$ cat src/rtl/arcsin_taylor_pkg.sv
// Shared formats, series coefficients and FSM encoding for the arcsin Taylor core.
// Pure declarations, no timing behaviour.
// No handshake; imported by the core and its datapath helper.
package arcsin_taylor_pkg;

    // Fractional bit counts of the input (Q4.12), output (Q4.8) and coefficients (Q0.16)
    localparam int Q_IN_FRAC   = 12;
    localparam int Q_OUT_FRAC  = 8;
    localparam int Q_COEF_FRAC = 16;

    // Internal magnitudes are unsigned Q.12 in 18 bits; products are 36 bits
    localparam int MAG_W  = 18;
    localparam int PROD_W = 2 * MAG_W;

    // The shared multiplier always drops Q_IN_FRAC bits; coefficient products need 4 more
    localparam int ACC_EXTRA_SHR = Q_COEF_FRAC - Q_IN_FRAC;
    localparam int RND_SHR       = Q_IN_FRAC - Q_OUT_FRAC;

    localparam int ONE_Q12    = 4096;
    localparam int PI_HALF_Q8 = 402;

    // Odd-power coefficients for x^3, x^5, x^7, x^9: 1/6, 3/40, 15/336, 35/1152 (index 0 first)
    localparam logic [3:0][15:0] COEF = {16'd1991, 16'd2926, 16'd4915, 16'd10923};

    typedef enum logic [2:0] {
        IDLE,
        SQR,
        POW,
        ACC,
        OUT
    } state_t;

endpackage

$ cat src/rtl/arcsin_taylor_mul.sv
// Unsigned W x W multiplier with a fixed truncating right shift of the product.
// Purely combinational, zero latency.
// No handshake; the caller muxes operands and registers the result.
module fxp_mul_shr #(
    parameter int W     = 18,
    parameter int SHIFT = 12
) (
    input  logic [W-1:0]         a,
    input  logic [W-1:0]         b,
    output logic [2*W-SHIFT-1:0] y
);

    localparam int YW = 2 * W - SHIFT;

    logic [2*W-1:0] prod;

    assign prod = {{W{1'b0}}, a} * {{W{1'b0}}, b};
    assign y    = YW'(prod >> SHIFT);

endmodule

$ cat src/rtl/arcsin_taylor.sv
// arcsin(x) of a signed Q4.12 sine value via an odd-power Taylor series, result signed Q4.8.
// Latency: res_vld_o pulses in the cycle after the (2*N_TERMS-1)-th edge following acceptance.
// Backpressure: in_rdy_o is high only in IDLE; arg_vld_i while busy is ignored (no queue).
// Optional ARCSIN_SAT_EN: |x| > 1.0 returns +/-pi/2 with range_err_o; otherwise |x| is clamped to 1.0.
module arcsin_taylor
    import arcsin_taylor_pkg::*;
#(
    parameter int INT_BITS_I = 16,
    parameter int INT_BITS_O = 12,
    parameter int N_TERMS    = 4
) (
    input  logic                  clk_i,
    input  logic                  arst_n_i,
    input  logic [INT_BITS_I-1:0] x_i,
    input  logic                  arg_vld_i,
    output logic                  in_rdy_o,
    output logic [INT_BITS_O-1:0] asinx_o,
    output logic                  res_vld_o
`ifdef ARCSIN_SAT_EN
    ,
    output logic                  range_err_o
`endif
);

    localparam int                  IN_EXT_W = INT_BITS_I + 1;
    localparam logic [IN_EXT_W-1:0] ONE_IN   = IN_EXT_W'(ONE_Q12);
    localparam logic [IN_EXT_W-1:0] LSB_IN   = 1;
    localparam logic [2:0]          K_LAST   = 3'(N_TERMS - 2);
    localparam logic [MAG_W-1:0]    RND_HALF = MAG_W'(1 << (RND_SHR - 1));
    localparam logic [INT_BITS_O-1:0] PI_HALF = INT_BITS_O'(PI_HALF_Q8);

    state_t                  state, state_nxt;
    logic                    sign_q;
    logic [MAG_W-1:0]        x2_q, p_q, acc_q;
    logic [2:0]              k_q;
    logic [IN_EXT_W-1:0]     x_ext, x_abs;
    logic                    x_oor;
    logic [MAG_W-1:0]        x_mag, mul_a, mul_b, acc_sum;
    logic [PROD_W-Q_IN_FRAC-1:0] mul_y;
    logic [INT_BITS_O-1:0]   out_mag, out_val, asinx_q;
    logic                    load_out, res_vld_q;
`ifdef ARCSIN_SAT_EN
    logic                    sat_q, range_err_q;
`endif

    // Magnitude is one bit wider than the input so that -32768 becomes +32768 rather than wrapping
    assign x_ext = {x_i[INT_BITS_I-1], x_i};
    assign x_abs = x_i[INT_BITS_I-1] ? (~x_ext + LSB_IN) : x_ext;
    assign x_oor = x_abs > ONE_IN;
    assign x_mag = x_oor ? MAG_W'(ONE_IN) : MAG_W'(x_abs);

    assign in_rdy_o = (state == IDLE);

    // Operand mux for the single shared multiplier: square, power step, coefficient product
    always_comb begin
        mul_a = p_q;
        mul_b = x2_q;
        case (state)
            SQR:     mul_b = p_q;
            ACC:     mul_b = {2'b00, COEF[k_q[1:0]]};
            default: mul_b = x2_q;
        endcase
    end

    fxp_mul_shr #(
        .W    (MAG_W),
        .SHIFT(Q_IN_FRAC)
    ) u_mul (
        .a(mul_a),
        .b(mul_b),
        .y(mul_y)
    );

    assign acc_sum = acc_q + MAG_W'(mul_y >> ACC_EXTRA_SHR);
    assign out_mag = INT_BITS_O'((acc_sum + RND_HALF) >> RND_SHR);

    // Result selection: sign applied last to the rounded magnitude keeps the function exactly odd
    always_comb begin
        out_val = sign_q ? (-out_mag) : out_mag;
`ifdef ARCSIN_SAT_EN
        if (sat_q) begin
            out_val = sign_q ? (-PI_HALF) : PI_HALF;
        end
`endif
    end

    // Next-state logic of the iteration sequencer
    always_comb begin
        state_nxt = state;
        case (state)
            IDLE: if (arg_vld_i) state_nxt = SQR;
            SQR: begin
                state_nxt = POW;
`ifdef ARCSIN_SAT_EN
                if (sat_q) state_nxt = OUT;
`endif
            end
            POW:     state_nxt = ACC;
            ACC:     state_nxt = (k_q < K_LAST) ? POW : OUT;
            OUT:     state_nxt = IDLE;
            default: state_nxt = IDLE;
        endcase
    end

    // The result is registered on the edge that enters OUT, so res_vld_o is high during OUT
    assign load_out = (state != OUT) && (state_nxt == OUT);

    // State register
    always_ff @(posedge clk_i or negedge arst_n_i) begin
        if (!arst_n_i) state <= IDLE;
        else           state <= state_nxt;
    end

    // Series datapath: latch argument, square it, then alternate power and accumulate steps
    always_ff @(posedge clk_i or negedge arst_n_i) begin
        if (!arst_n_i) begin
            sign_q <= 1'b0;
            x2_q   <= '0;
            p_q    <= '0;
            acc_q  <= '0;
            k_q    <= '0;
`ifdef ARCSIN_SAT_EN
            sat_q  <= 1'b0;
`endif
        end else begin
            case (state)
                IDLE: begin
                    if (arg_vld_i) begin
                        sign_q <= x_i[INT_BITS_I-1];
                        p_q    <= x_mag;
                        acc_q  <= x_mag;
                        k_q    <= '0;
`ifdef ARCSIN_SAT_EN
                        sat_q  <= x_oor;
`endif
                    end
                end
                SQR: x2_q <= MAG_W'(mul_y);
                POW: p_q  <= MAG_W'(mul_y);
                ACC: begin
                    acc_q <= acc_sum;
                    k_q   <= k_q + 3'd1;
                end
                default: ;
            endcase
        end
    end

    // Output registers: value held between results, valid is a single-cycle pulse
    always_ff @(posedge clk_i or negedge arst_n_i) begin
        if (!arst_n_i) begin
            asinx_q     <= '0;
            res_vld_q   <= 1'b0;
`ifdef ARCSIN_SAT_EN
            range_err_q <= 1'b0;
`endif
        end else begin
            res_vld_q <= load_out;
            if (load_out) asinx_q <= out_val;
`ifdef ARCSIN_SAT_EN
            range_err_q <= load_out && (state == SQR);
`endif
        end
    end

    assign asinx_o   = asinx_q;
    assign res_vld_o = res_vld_q;
`ifdef ARCSIN_SAT_EN
    assign range_err_o = range_err_q;
`endif

endmodule
$ cat config.mk
export PLATFORM = ihp-sg13g2
export DESIGN_NAME = arcsin_taylor
export DESIGN_NICKNAME = d
export VERILOG_FILES = /design/src/rtl/arcsin_taylor_pkg.sv /design/src/rtl/arcsin_taylor_mul.sv /design/src/rtl/arcsin_taylor.sv
export SDC_FILE = /design/constraint.sdc
export NUM_CORES = 1
export LEC_CHECK = 0
export BUFFER_PORTS_ARGS = -buffer_cell sg13g2_buf_2
export CAP_MARGIN = 30
export CORE_ASPECT_RATIO = 2
export CORE_MARGIN = 18
export CORE_UTILIZATION = 45
export CTS_BUF_LIST = sg13g2_buf_4 sg13g2_buf_8
export DETAILED_ROUTE_END_ITERATION = 6
export HOLD_SLACK_MARGIN = 0.1
export PLACE_DENSITY = 0.55
export SKIP_LAST_GASP = 1
export SYNTH_ARGS = -nofsm -noshare
export SYNTH_HDL_FRONTEND = slang
export SYNTH_SLANG_ARGS = --single-unit
$ cat constraint.sdc
create_clock -name clk_i -period 7.3 [get_ports clk_i]
set_input_delay 0.365 -clock clk_i [delete_from_list [all_inputs] [get_ports clk_i]]
set_output_delay 0.365 -clock clk_i [all_outputs]
set_load 0.01 [all_outputs]
* Word level (Yosys, flattened, before mapping)
Cells that the tools add are included.
** Word-level totals
- Register bits after elaboration :: 74
- Input port bits :: 19
- Output and inout port bits :: 14
- Word-level logic and storage cells :: 45
** Cells by class
- Add/sub/neg operators :: 5
- $mul :: 1
- Order comparisons :: 3
- Equality and inequality tests :: 6
- Multiplexer cells :: 14
- Bitwise gates (word level) :: 1
- Reduce and logical (&&, ||, !) cells :: 7
** Operator list (count)
- case mux 18 bit (2 select lines) :: 3
- multiplier 18 x 18 -> 34 bit :: 1
- two-way mux 17 bit :: 2
- binary-select mux 16 bit (select 2 bit) :: 1
- adder 18 bit :: 1
- two-way mux 18 bit :: 1
- adder 17 x 1 -> 17 bit, second input constant :: 1
- > comparator 17 x 13 -> 1 bit, second input constant :: 1
- inverter 17 bit :: 1
- adder 16 x 4 -> 16 bit, second input constant :: 1
- two-way mux 16 bit :: 1
- two-way mux 12 bit :: 1
- negator 12 bit :: 1
- case mux 3 bit (4 select lines) :: 1
- two-way mux 3 bit :: 3
- == test 3 x 2 -> 1 bit, second input constant :: 2
- case mux 3 bit (2 select lines) :: 1
- AND reduction 2 bit :: 3
- nonzero test 2 bit :: 2
- adder 3 x 1 -> 3 bit, second input constant :: 1
- == test 3 x 1 -> 1 bit, second input constant :: 1
- == test 3 bit, second input constant :: 1
- zero test 3 bit :: 1
- < comparator 2 x 3 -> 1 bit, second input constant :: 1
- other kinds (4) :: 4

* Depth between registers and ports, before layout
Gate-level depths: netlist of run 1.
- Word-level depth :: 8
- Mapped depth :: 53
- Depth with buffers taken out :: 34

* Cells and area by module
A second synthesis of run 1 with hierarchy kept.
** Unflattened totals
- Cell total of the unflattened synthesis :: 3200
- Area total of the unflattened synthesis :: 35895.9 um2
** Modules (own cells, without submodules)
- fxp_mul_shr :: times used 1, cells an instance 2554, area each 26860.8 um2, sequential area each 0.0 um2
- arcsin_taylor :: times used 1, cells an instance 646, area each 9035.1 um2, sequential area each 3478.2 um2

* Worst setup path before layout of run 1
OpenSTA, ideal clock, no wires.
- Path kind :: register to register
- Start :: register state[0]
- End :: register asinx_q[11], in the netlist asinx_o[11]
- Setup time :: 0.128 ns
- Arrival time :: 5.678 ns
- Required time :: 7.172 ns
- Setup slack :: 1.494 ns
- Cell stages (with the launch flop) :: 53
- Buffers on the path :: 18
- Period minus slack after synthesis :: 5.806 ns
- Cells stage by stage :: dfrbpq_1 -> buf_16 -> nor2b_2 -> buf_8 -> buf_16 -> nand3_1 -> buf_2 -> buf_4 -> nand3_1 -> xnor2_1 -> xnor2_1 -> xnor2_1 -> xor2_1 -> buf_1 -> mux2_1 -> or4_1 -> buf_1 -> a22oi_1 -> [... 17 more ...] -> buf_8 -> a22oi_1 -> o21ai_1 -> buf_4 -> a21oi_1 -> nor2_2 -> xnor2_1 -> xnor2_1 -> buf_2 -> nor3_2 -> nand3_1 -> buf_1 -> nand3b_1 -> buf_4 -> mux2_1 -> mux2_1 -> xnor2_1 -> o21ai_1
** Between the ends
- Cells in the longest elaborated chain, start to end :: 7
- Elaborated cells on any way between the ends :: 15
- Those cells by class :: add/sub (3); mul (1); eq/ne (5); mux (4); reduce/logical (2)
** RTL lines
- from (decl) :: line arcsin_taylor.sv:32 : state_t state, state_nxt;
- from (signal assigned) :: line arcsin_taylor.sv:111 : else state <= state_nxt;
- == test 3 x 2 -> 1 bit / == test 3 x 1 -> 1 bit (equally long branches) :: line arcsin_taylor.sv:58, arcsin_taylor.sv:90
- case mux 18 bit (2 select lines) :: line arcsin_taylor.sv:58 : case (state)
- multiplier 18 x 18 -> 34 bit :: line arcsin_taylor_mul.sv:17 : assign prod = {{W{1'b0}}, a} * {{W{1'b0}}, b};
- adder 18 bit :: line arcsin_taylor.sv:74 : assign acc_sum = acc_q + MAG_W'(mul_y >> ACC_EXTRA_SHR);
- adder 16 x 4 -> 16 bit :: line arcsin_taylor.sv:75 : assign out_mag = INT_BITS_O'((acc_sum + RND_HALF) >> RND_SHR);
- negator 12 bit :: line arcsin_taylor.sv:79 : out_val = sign_q ? (-out_mag) : out_mag;
- two-way mux 12 bit :: line arcsin_taylor.sv:79
- to (signal assigned) :: line arcsin_taylor.sv:159 : if (load_out) asinx_q <= out_val;
- to (decl) :: line arcsin_taylor.sv:40 : logic [INT_BITS_O-1:0] out_mag, out_val, asinx_q;
Parallel ways exist; a longest one is shown, timed or not.
A chain may end at the register's enable or synchronous reset.

* Worst setup path after layout of run 1
Same ends and word-level chain as after synthesis.

==> results of run 1 <==
[per-stage QoR]
stage                     worst slack [ps]  instances  cell area (sq um)
after CTS                              310       3428              37000
after global routing                  3.17       3462              37400
after floorplan                       1490       3491              38200
after global placement                 463       3402              36500
final                                  460       3462              37400
after detailed placement               341       3402              36500
[worst max-delay path by stage]
| stage | slack [ps] | cells past startpoint | end | startpoint |
|---|---|---|---|---|
| after floorplan | 1490 | 52 | asinx_o[11] | state[0] |
| after global placement | 460 | 40 | asinx_o[11] | state[0] |
| after detailed placement | 340 | 39 | asinx_o[11] | state[0] |
| after CTS | 310 | 39 | asinx_o[11] | state[0] |
| after global routing | 3 | 38 | asinx_o[10] | state[1] |
| final | 460 | 41 | asinx_o[11] | state[0] |
[cells by family after synthesis]
| family | count (synthesis) | synth area share |
|---|---|---|
| and+or+nand+nor | 1457 | 0.327 |
| AOI/OAI and AO/OA | 877 | 0.234 |
| xor gates and xnor gates | 550 | 0.209 |
| buffers and inverters | 492 | 0.119 |
| DFF | 71 | 0.0910 |
| muxes | 44 | 0.0209 |
[worst reg2reg max path: cells and delay by family (launching register included)]
family | cells | stage delay [ps]
and+or+nand+nor | 12 | 1950
AOI/OAI and AO/OA | 11 | 1630
buffers and inverters | 7 | 1250
xor gates and xnor gates | 8 | 1160
muxes | 3 | 480
DFF | 1 | 240
[final cells by class]
class | instances | share of cell area
multi-input combinational | 2928 | 0.809
sequential | 71 | 0.0931
timing repair buffer | 336 | 0.0710
inverter | 101 | 0.0148
clock buffer | 17 | 0.0107
clock inverter | 9 | 0.00131
[what timing repair did]
action	4_1_cts	5_1_grt
endpoints found under the hold margin	0	0
setup buffers	0	34
gates resized for setup	0	8
setup endpoints to repair	0	8
[flip-flops by register name (all words and copies together) (netlist names)]
signal and cells:
acc_q 16, asinx_o 12, k_q 3, mul_a 18
res_vld_o 1, sign_q 1, state 2, x2_q 18
[placed cells by master (no fill, tap or decap), types with 109 or more instances in the layout]
cell type  instances
nand2_1          525
xor2_1           146
a21oi_1          256
o21ai_1          354
nand3_1          149
xnor2_1          404
a21o_1           115
nor2_1           249
inv_1            109
buf_1            273
[routing by layer]
metal / GRT usage / up-vias / wire length [um]
Metal1: - / 11700 / -
Metal2: 0.363 / 11400 / 56600
Metal3: 0.144 / 1753 / 34800
Metal4: 0.0615 / 47 / 22800
Metal5: 0 / - / 145
==> out/metrics.csv, run 1 <==
stage,metric,value,unit
clock_network,clock-pin slew on the worst setup and hold paths,30,ps
worst_setup_path,CP Capture Type,flip-flop,
floorplanning,TAP cells,0,
worst_setup_path,Worst R2R Start,state[0],
finish,Util after Layout,0.445,
yosys,"area leader, netlist",xnor2_1,
yosys,"top cells by count, synth","nand2_1, xnor2_1, o21ai_1, a21oi_1, nor2_1",
worst_setup_path,Worst R2R End,asinx_o[11],
worst_setup_path,crit-path max cell delay,270,ps
floorplanning,Core Area,83900,sq um
sta,WHS,286,ps
yosys,Post-Syn Area per Cell,10.9,sq um
sta,Clock Skew,3.98,ps
global_route,number of global-route vias before repair,21800,
routing,DR WL/cell,33.0,um
finish,fill cell count,5619,
finish,share of cells above drive strength 1,0.0318,
clock_network,clk buf depth,2,
status,status,"finished, violations left",
run,max cap viols,0,
clock_network,Clock Sinks,71,
global_route,GRT Util Overall,0.135,
yosys,sequential fraction of the synthesis area,0.0910,
clock_network,# hold bufs at CTS,0,
worst_setup_path,Most common cell on crit path,xnor2_1,
sta,Tcrit/Tclk final,0.937,
sta,relative slew slack,0.779,
yosys,post-synthesis instance area,38200,sq um
worst_setup_path,Setup CP Type,reg2reg,
floorplanning,row cnt,108,
clock_network,clock latency on the worst-skew pair,230,ps
yosys,cells after synthesis,3491,
worst_setup_path,CP max FO,8,
routing,number of remaining DRC errors,1,
sta,setup TNS,0,ps
global_route,largest net degree at the start of global routing,17,
yosys,top-count cell post-synth,nand2_1,
sta,Peak Freq,146,MHz
global_route,initial antenna violation count,0,
finish,nets@finish,3474,
worst_setup_path,Worst Reg-to-Reg Cells,41,
clock_network,root buf cell,buf_8,
worst_setup_path,WP data arrival,6950,ps
worst_setup_path,Crit path max-delay family,simple AND/OR/NAND/NOR gates,
placed_design,port bufs,32,
yosys,"Top FF cell, synth",dfrbpq_1,
worst_setup_path,critical path required time,7410,ps
finish,n_diodes,0,
routing,final antenna-violating net count,0,
floorplanning,Top-Level Pins,33,
floorplanning,Starting Density,0.456,
yosys,Syn. warnings,1,
sta,RSZ-0062 raised after global routing,no,
global_route,total congestion overflow,0,
finish,area of the multi-input gates,30200,sq um
sta,post-route minimum period,6840,ps
status,violated checks,"DRC, fanout limit",
floorplanning,overall die width,242,um
sta,max-fanout violation count,1,
hold_path,worst hold path type,reg2reg,
sta,max-slew violations,0,
floorplanning,Die Y,448,um
finish,Reg area,3480,sq um
sta,Final Hold Viols,0,
routing,DR vias/cell,7.20,
clock_network,CTS tree,built,
finish,P&R area growth vs syn,-2.25,%
clock_network,CTS buffer count,17,
placed_design,HPWL Detailed,97.9,mm
hold_path,Worst Hold Depth,2,
sta,Worst-Margin Slew,554,ps
routing,total routed wirelength,114,mm
global_route,global-route wire length before repair,164,mm
routing,drt pass-1 iters,7,
placed_design,GPL Wtd Cong,0.638,
yosys,Unique masters post-synth,41,
routing,initial detailed-routing violation count,2480,
yosys,Synth area leaders,"xnor2_1, nand2_1, dfrbpq_1",
worst_setup_path,CP startpoint kind,flip-flop,
sta,Final setup viols,0,
yosys,flop and latch count out of synthesis,71,
routing,vias after detailed routing,24900,
hold_path,hold endpoint,asinx_o[7],
floorplanning,die area,108000,sq um
yosys,share of the synthesized area in the top cell type,0.153,
clock_network,H-tree depth,4,
worst_setup_path,Worst Path Buf+Inv,7,
hold_path,min-delay src,asinx_o[7],
worst_setup_path,reg2reg setup slack,460,ps
yosys,Syn Nets,3510,
worst_setup_path,slowest CP cell,nor4_1,
Power of run 1 is not shown: default switching activity piles up to over one toggle a cycle in this logic, so the estimate is an artifact.
==> run 2, diff against run 1 <==
SYNTH_HIERARCHICAL = 1   (was not set)
==> out/metrics.csv, run 2 <==
stage,metric,value,unit,change
status,status,"finished, violations left",,unchanged
status,violated checks,fanout limit,,"was DRC, fanout limit"
routing,final antenna-violating net count,0,,unchanged
finish,fill cell count,5152,,was 5619
clock_network,Clock Sinks,71,,unchanged
global_route,global-route wire length before repair,129,mm,was 164 mm
routing,number of remaining DRC errors,0,,was 1
floorplanning,TAP cells,0,,unchanged
clock_network,clk buf depth,2,,unchanged
sta,Peak Freq,148,MHz,was 146 MHz
yosys,post-synthesis instance area,35000,sq um,was 38200 sq um
clock_network,H-tree depth,4,,unchanged
floorplanning,Top-Level Pins,33,,unchanged
yosys,Post-Syn Area per Cell,11.3,sq um,was 10.9 sq um
sta,Final setup viols,0,,unchanged
worst_setup_path,Most common cell on crit path,xnor2_1,,unchanged
clock_network,CTS buffer count,17,,unchanged
finish,Reg area,3480,sq um,unchanged
worst_setup_path,critical path required time,7410,ps,about the same
routing,DR vias/cell,6.76,,was 7.20
global_route,initial antenna violation count,0,,unchanged
hold_path,min-delay src,asinx_o[6],,was asinx_o[7]
worst_setup_path,Crit path max-delay family,compound AO/OA/AOI/OAI gates,,was simple AND/OR/NAND/NOR gates
worst_setup_path,slowest CP cell,xnor2_1,,was nor4_1
worst_setup_path,CP max FO,8,,unchanged
global_route,total congestion overflow,0,,unchanged
placed_design,HPWL Detailed,73.7,mm,was 97.9 mm
clock_network,root buf cell,buf_8,,unchanged
worst_setup_path,crit-path max cell delay,330,ps,was 270 ps
yosys,Syn. warnings,4,,was 1
run,max cap viols,0,,unchanged
hold_path,worst hold path type,reg2reg,,unchanged
sta,Worst-Margin Slew,592,ps,was 554 ps
worst_setup_path,Worst Path Buf+Inv,7,,unchanged
finish,share of cells above drive strength 1,0.0328,,was 0.0318
worst_setup_path,Setup crit start,res_vld_o,,was state[0]
sta,WHS,285,ps,was 286 ps
routing,drt pass-1 iters,5,,was 7
worst_setup_path,WP data arrival,6860,ps,was 6950 ps
routing,total routed wirelength,85.6,mm,was 114 mm
yosys,cells after synthesis,3108,,was 3491
sta,relative slew slack,0.764,,was 0.779
clock_network,clock latency on the worst-skew pair,230,ps,about the same
finish,most frequent cells in the layout,"nand2_1, xnor2_1, o21ai_1",,unchanged
worst_setup_path,Worst R2R Start,res_vld_o,,was state[0]
floorplanning,row cnt,104,,was 108
sta,max-slew violations,0,,unchanged
clock_network,CTS tree,built,,unchanged
finish,nets@finish,3185,,was 3474
global_route,GRT Util Overall,0.110,,was 0.135
floorplanning,die area,100000,sq um,was 108000 sq um
yosys,Syn Nets,3127,,was 3510
placed_design,port bufs,32,,unchanged
floorplanning,Core Area,77400,sq um,was 83900 sq um
floorplanning,overall die width,233,um,was 242 um
worst_setup_path,CP Capture Type,flip-flop,,unchanged
routing,DR WL/cell,27.0,um,was 33.0 um
floorplanning,Starting Density,0.452,,was 0.456
sta,Final Hold Viols,0,,unchanged
routing,initial detailed-routing violation count,1824,,was 2480
global_route,number of global-route vias before repair,18700,,was 21800
routing,vias after detailed routing,21400,,was 24900
sta,Tcrit/Tclk final,0.925,,was 0.937
sta,post-route minimum period,6750,ps,was 6840 ps
global_route,largest net degree at the start of global routing,17,,unchanged
finish,n_diodes,0,,unchanged
worst_setup_path,CP startpoint kind,flip-flop,,unchanged
floorplanning,Die Y,430,um,was 448 um
finish,"commonest non-fill, non-tap cell in the layout",nand2_1,,unchanged
placed_design,GPL Wtd Cong,0.525,,was 0.638
finish,area of the multi-input gates,27500,sq um,was 30200 sq um
finish,P&R area growth vs syn,-1.65,%,was -2.25%
worst_setup_path,Setup CP Type,reg2reg,,unchanged
clock_network,clock-pin slew on the worst setup and hold paths,30,ps,about the same
sta,max-fanout violation count,1,,unchanged
sta,Clock Skew,6.43,ps,was 3.98 ps
==> run 2: timing repair <==
action / 4_1_cts / 5_1_grt
gates resized for setup: 0 / 4
setup endpoints to repair: 0 / 9
hold endpoints to repair: 0 / 0
hold buffers: 0 / 0
setup buffers: 0 / 28
==> run 2: layout make-up <==
class / count / area share
timing repair buffer: 315 / 0.0705
inverter: 97 / 0.0153
multi-input combinational: 2664 / 0.800
clock buffer: 17 / 0.0116
clock inverter: 9 / 0.00142
sequential: 71 / 0.101
==> run 2: stage by stage <==
stage          setup TNS [ps]  instance area, sq um   util  instances  setup slack (ps)
6_report                    0                 34400  0.445       3173               546
3_3_place_gp                0                 33700  0.436       3119               153
5_1_grt                 -69.8                 34400  0.445       3173             -36.9
3_5_place_dp                0                 33700  0.436       3119              92.2
2_1_floorplan               0                 35000      -       3108              2070
4_1_cts                     0                 34100  0.441       3145              59.2
==> run 2: path summary, 6_finish.rpt <==
kind	end	slack (ps)	depth (start not counted)
setup / recovery	asinx_o[11]	550	40
hold / removal	asinx_o[6]	290	2
setup reg to reg	asinx_o[11]	550	40
hold reg to reg	asinx_o[6]	290	2
max in group asynchronous	x2_q[14]	5750	6
min in group asynchronous	acc_q[2]	370	1
==> run 2: per-layer routing <==
| metal | wire, um | track usage | up-vias | part of all wire |
|---|---|---|---|---|
| Metal4 | 9230 | 0.0144 | 2 | 0.11 |
| Metal2 | 51200 | 0.340 | 9798 | 0.60 |
| Metal1 | - | - | 10600 | - |
| Metal5 | 5 | 0 | - | 0.000058 |
| Metal3 | 25200 | 0.113 | 1076 | 0.29 |
==> run 2: worst reg2reg max path, delay by kind of cell, from the launching register on <==
family | cells | stage delay [ps]
buffers and inverters | 7 | 1140
xor gates and xnor gates | 7 | 1480
AOI/OAI and AO/OA | 14 | 2210
DFF | 1 | 220
and+or+nand+nor | 12 | 1560
Power of run 2 is left out for the same reason.
==> run 3, diff against run 2 <==
PLACE_DENSITY = 0.63   (was 0.55)
==> out/metrics.csv, run 3 (synthesized netlist as in run 2, its figures left out) <==
stage,metric,value,unit,change
finish,most frequent cells in the layout,"nand2_1, xnor2_1, o21ai_1",,unchanged
clock_network,CTS tree,built,,unchanged
finish,nets@finish,3194,,was 3185
placed_design,pre-CTS setup slack,149,ps,was 92.2 ps
worst_setup_path,Worst R2R End,asinx_o[11],,unchanged
finish,"commonest non-fill, non-tap cell in the layout",nand2_1,,unchanged
worst_setup_path,Worst R2R Start,state[1],,was res_vld_o
global_route,largest net degree at the start of global routing,9,,was 17
clock_network,Clock Sinks,71,,unchanged
sta,setup TNS,0,ps,unchanged
routing,DR WL Metal4,11.7,mm,was 9.23 mm
status,status,finished clean,,"was finished, violations left"
worst_setup_path,CP max FO,8,,unchanged
worst_setup_path,Most common cell on crit path,xnor2_1,,unchanged
clock_network,clock latency on the worst-skew pair,240,ps,was 230 ps
floorplanning,Die Y,430,um,unchanged
clock_network,clock-pin slew on the worst setup and hold paths,30,ps,about the same
sta,max-slew violations,0,,unchanged
routing,final antenna-violating net count,0,,unchanged
global_route,total congestion overflow,0,,unchanged
sta,Final setup viols,0,,unchanged
routing,wl on Metal2,48.4,mm,was 51.2 mm
finish,P&R area growth vs syn,-1.02,%,was -1.65%
finish,n_diodes,0,,unchanged
sta,relative slew slack,0.779,,was 0.764
sta,Final Hold Viols,0,,unchanged
worst_setup_path,CP startpoint kind,flip-flop,,unchanged
sta,max-fanout violation count,0,,was 1
global_route,global-route wire length before repair,128,mm,was 129 mm
worst_setup_path,critical path required time,7420,ps,was 7410 ps
worst_setup_path,Setup crit start,state[1],,was res_vld_o
hold_path,worst hold path type,reg2reg,,unchanged
global_route,number of global-route vias before repair,18700,,about the same
finish,share of cells above drive strength 1,0.0355,,was 0.0328
worst_setup_path,WP data arrival,6770,ps,was 6860 ps
placed_design,port bufs,32,,unchanged
clock_network,clk buf depth,3,,was 2
worst_setup_path,CP endpoint,asinx_o[11],,unchanged
worst_setup_path,Worst Reg-to-Reg Cells,41,,was 40
run,max cap viols,0,,unchanged
placed_design,HPWL Detailed,72.1,mm,was 73.7 mm
routing,total routed wirelength,84.1,mm,was 85.6 mm
worst_setup_path,slowest CP cell,a221oi_1,,was xnor2_1
worst_setup_path,reg2reg setup slack,650,ps,was 550 ps
worst_setup_path,Setup CP Type,reg2reg,,unchanged
floorplanning,row cnt,104,,unchanged
finish,Util after Layout,0.448,,was 0.445
worst_setup_path,Worst Path Buf+Inv,8,,was 7
sta,Worst-Margin Slew,555,ps,was 592 ps
floorplanning,overall die width,233,um,unchanged
routing,Metal3 routed WL,24.0,mm,was 25.2 mm
floorplanning,die area,100000,sq um,unchanged
routing,number of remaining DRC errors,0,,unchanged
worst_setup_path,crit-path max cell delay,320,ps,was 330 ps
worst_setup_path,Crit path max-delay family,XOR/XNOR gates,,was compound AO/OA/AOI/OAI gates
sta,Tcrit/Tclk final,0.911,,was 0.925
clock_network,root buf cell,buf_8,,unchanged
routing,DR WL/cell,26.4,um,was 27.0 um
global_route,initial antenna violation count,0,,unchanged
placed_design,GPL Wtd Cong,0.516,,was 0.525
routing,initial detailed-routing violation count,2120,,was 1824
sta,PnR worst setup slack,651,ps,was 546 ps
sta,Peak Freq,150,MHz,was 148 MHz
worst_setup_path,CP Depth,41,,was 40
routing,drt pass-1 iters,5,,unchanged
sta,Clock Skew,7.04,ps,was 6.43 ps
floorplanning,Top-Level Pins,33,,unchanged
floorplanning,Core Area,77400,sq um,unchanged
clock_network,H-tree depth,4,,unchanged
floorplanning,Starting Density,0.452,,unchanged
worst_setup_path,CP Capture Type,flip-flop,,unchanged
finish,fill cell count,5028,,was 5152
global_route,GRT Util Overall,0.107,,was 0.110
routing,vias after detailed routing,21700,,was 21400
routing,DR vias/cell,6.83,,was 6.76
sta,post-route minimum period,6650,ps,was 6750 ps
finish,fin area,34600,sq um,was 34400 sq um
clock_network,# hold bufs at CTS,0,,unchanged
clock_network,CTS buffer count,25,,was 17
floorplanning,TAP cells,0,,unchanged
placed_design,DP Area,33600,sq um,was 33700 sq um
## run 3: how the worst min path moves through the flow
stage	startpoint	endpoint	slack, ps	cells past startpoint
floorplan	k_q[2]	k_q[2]	270	1
global placement	res_vld_o	state[1]	270	1
detailed placement	asinx_o[1]	asinx_o[1]	280	2
CTS	asinx_o[4]	asinx_o[4]	290	2
global route	asinx_o[4]	asinx_o[4]	300	2
finish	asinx_o[4]	asinx_o[4]	290	2
## run 3: tightest hold or removal path, delay by kind of cell (launching register included)
family	cells	cell delay, ps
flops	1	180
simple gates	1	40
compound gates	1	40
## run 3: stage by stage
step,instances,hold WS (ps)
2_1_floorplan,3108,270
3_3_place_gp,3105,273
3_5_place_dp,3105,278
4_1_cts,3137,291
5_1_grt,3180,303
6_report,3180,286
## run 3: what timing repair did
item | CTS | global route
endpoints found under the setup margin | 0 | 7
setup buffers | 0 | 43
resized for setup | 0 | 1
## run 3: final cells by class
type | count | area, sq um | share of cell area
Timing Repair Buffer | 316 | 2480 | 0.0716
Multi-Input combinational cell | 2664 | 27500 | 0.795
Inverter | 97 | 528 | 0.0152
Clock inverter | 7 | 38.1 | 0.00110
Clock buffer | 25 | 590 | 0.0170
Sequential cell | 71 | 3480 | 0.100
## run 3: routing by layer
metal | global-route usage | vias to the layer above | share of wire
Metal2 | 0.330 | 9855 | 0.58
Metal1 | - | 10600 | -
Metal5 | 0 | - | 0
Metal4 | 0.0221 | 0 | 0.14
Metal3 | 0.105 | 1261 | 0.29
Power of run 3 is left out for the same reason.
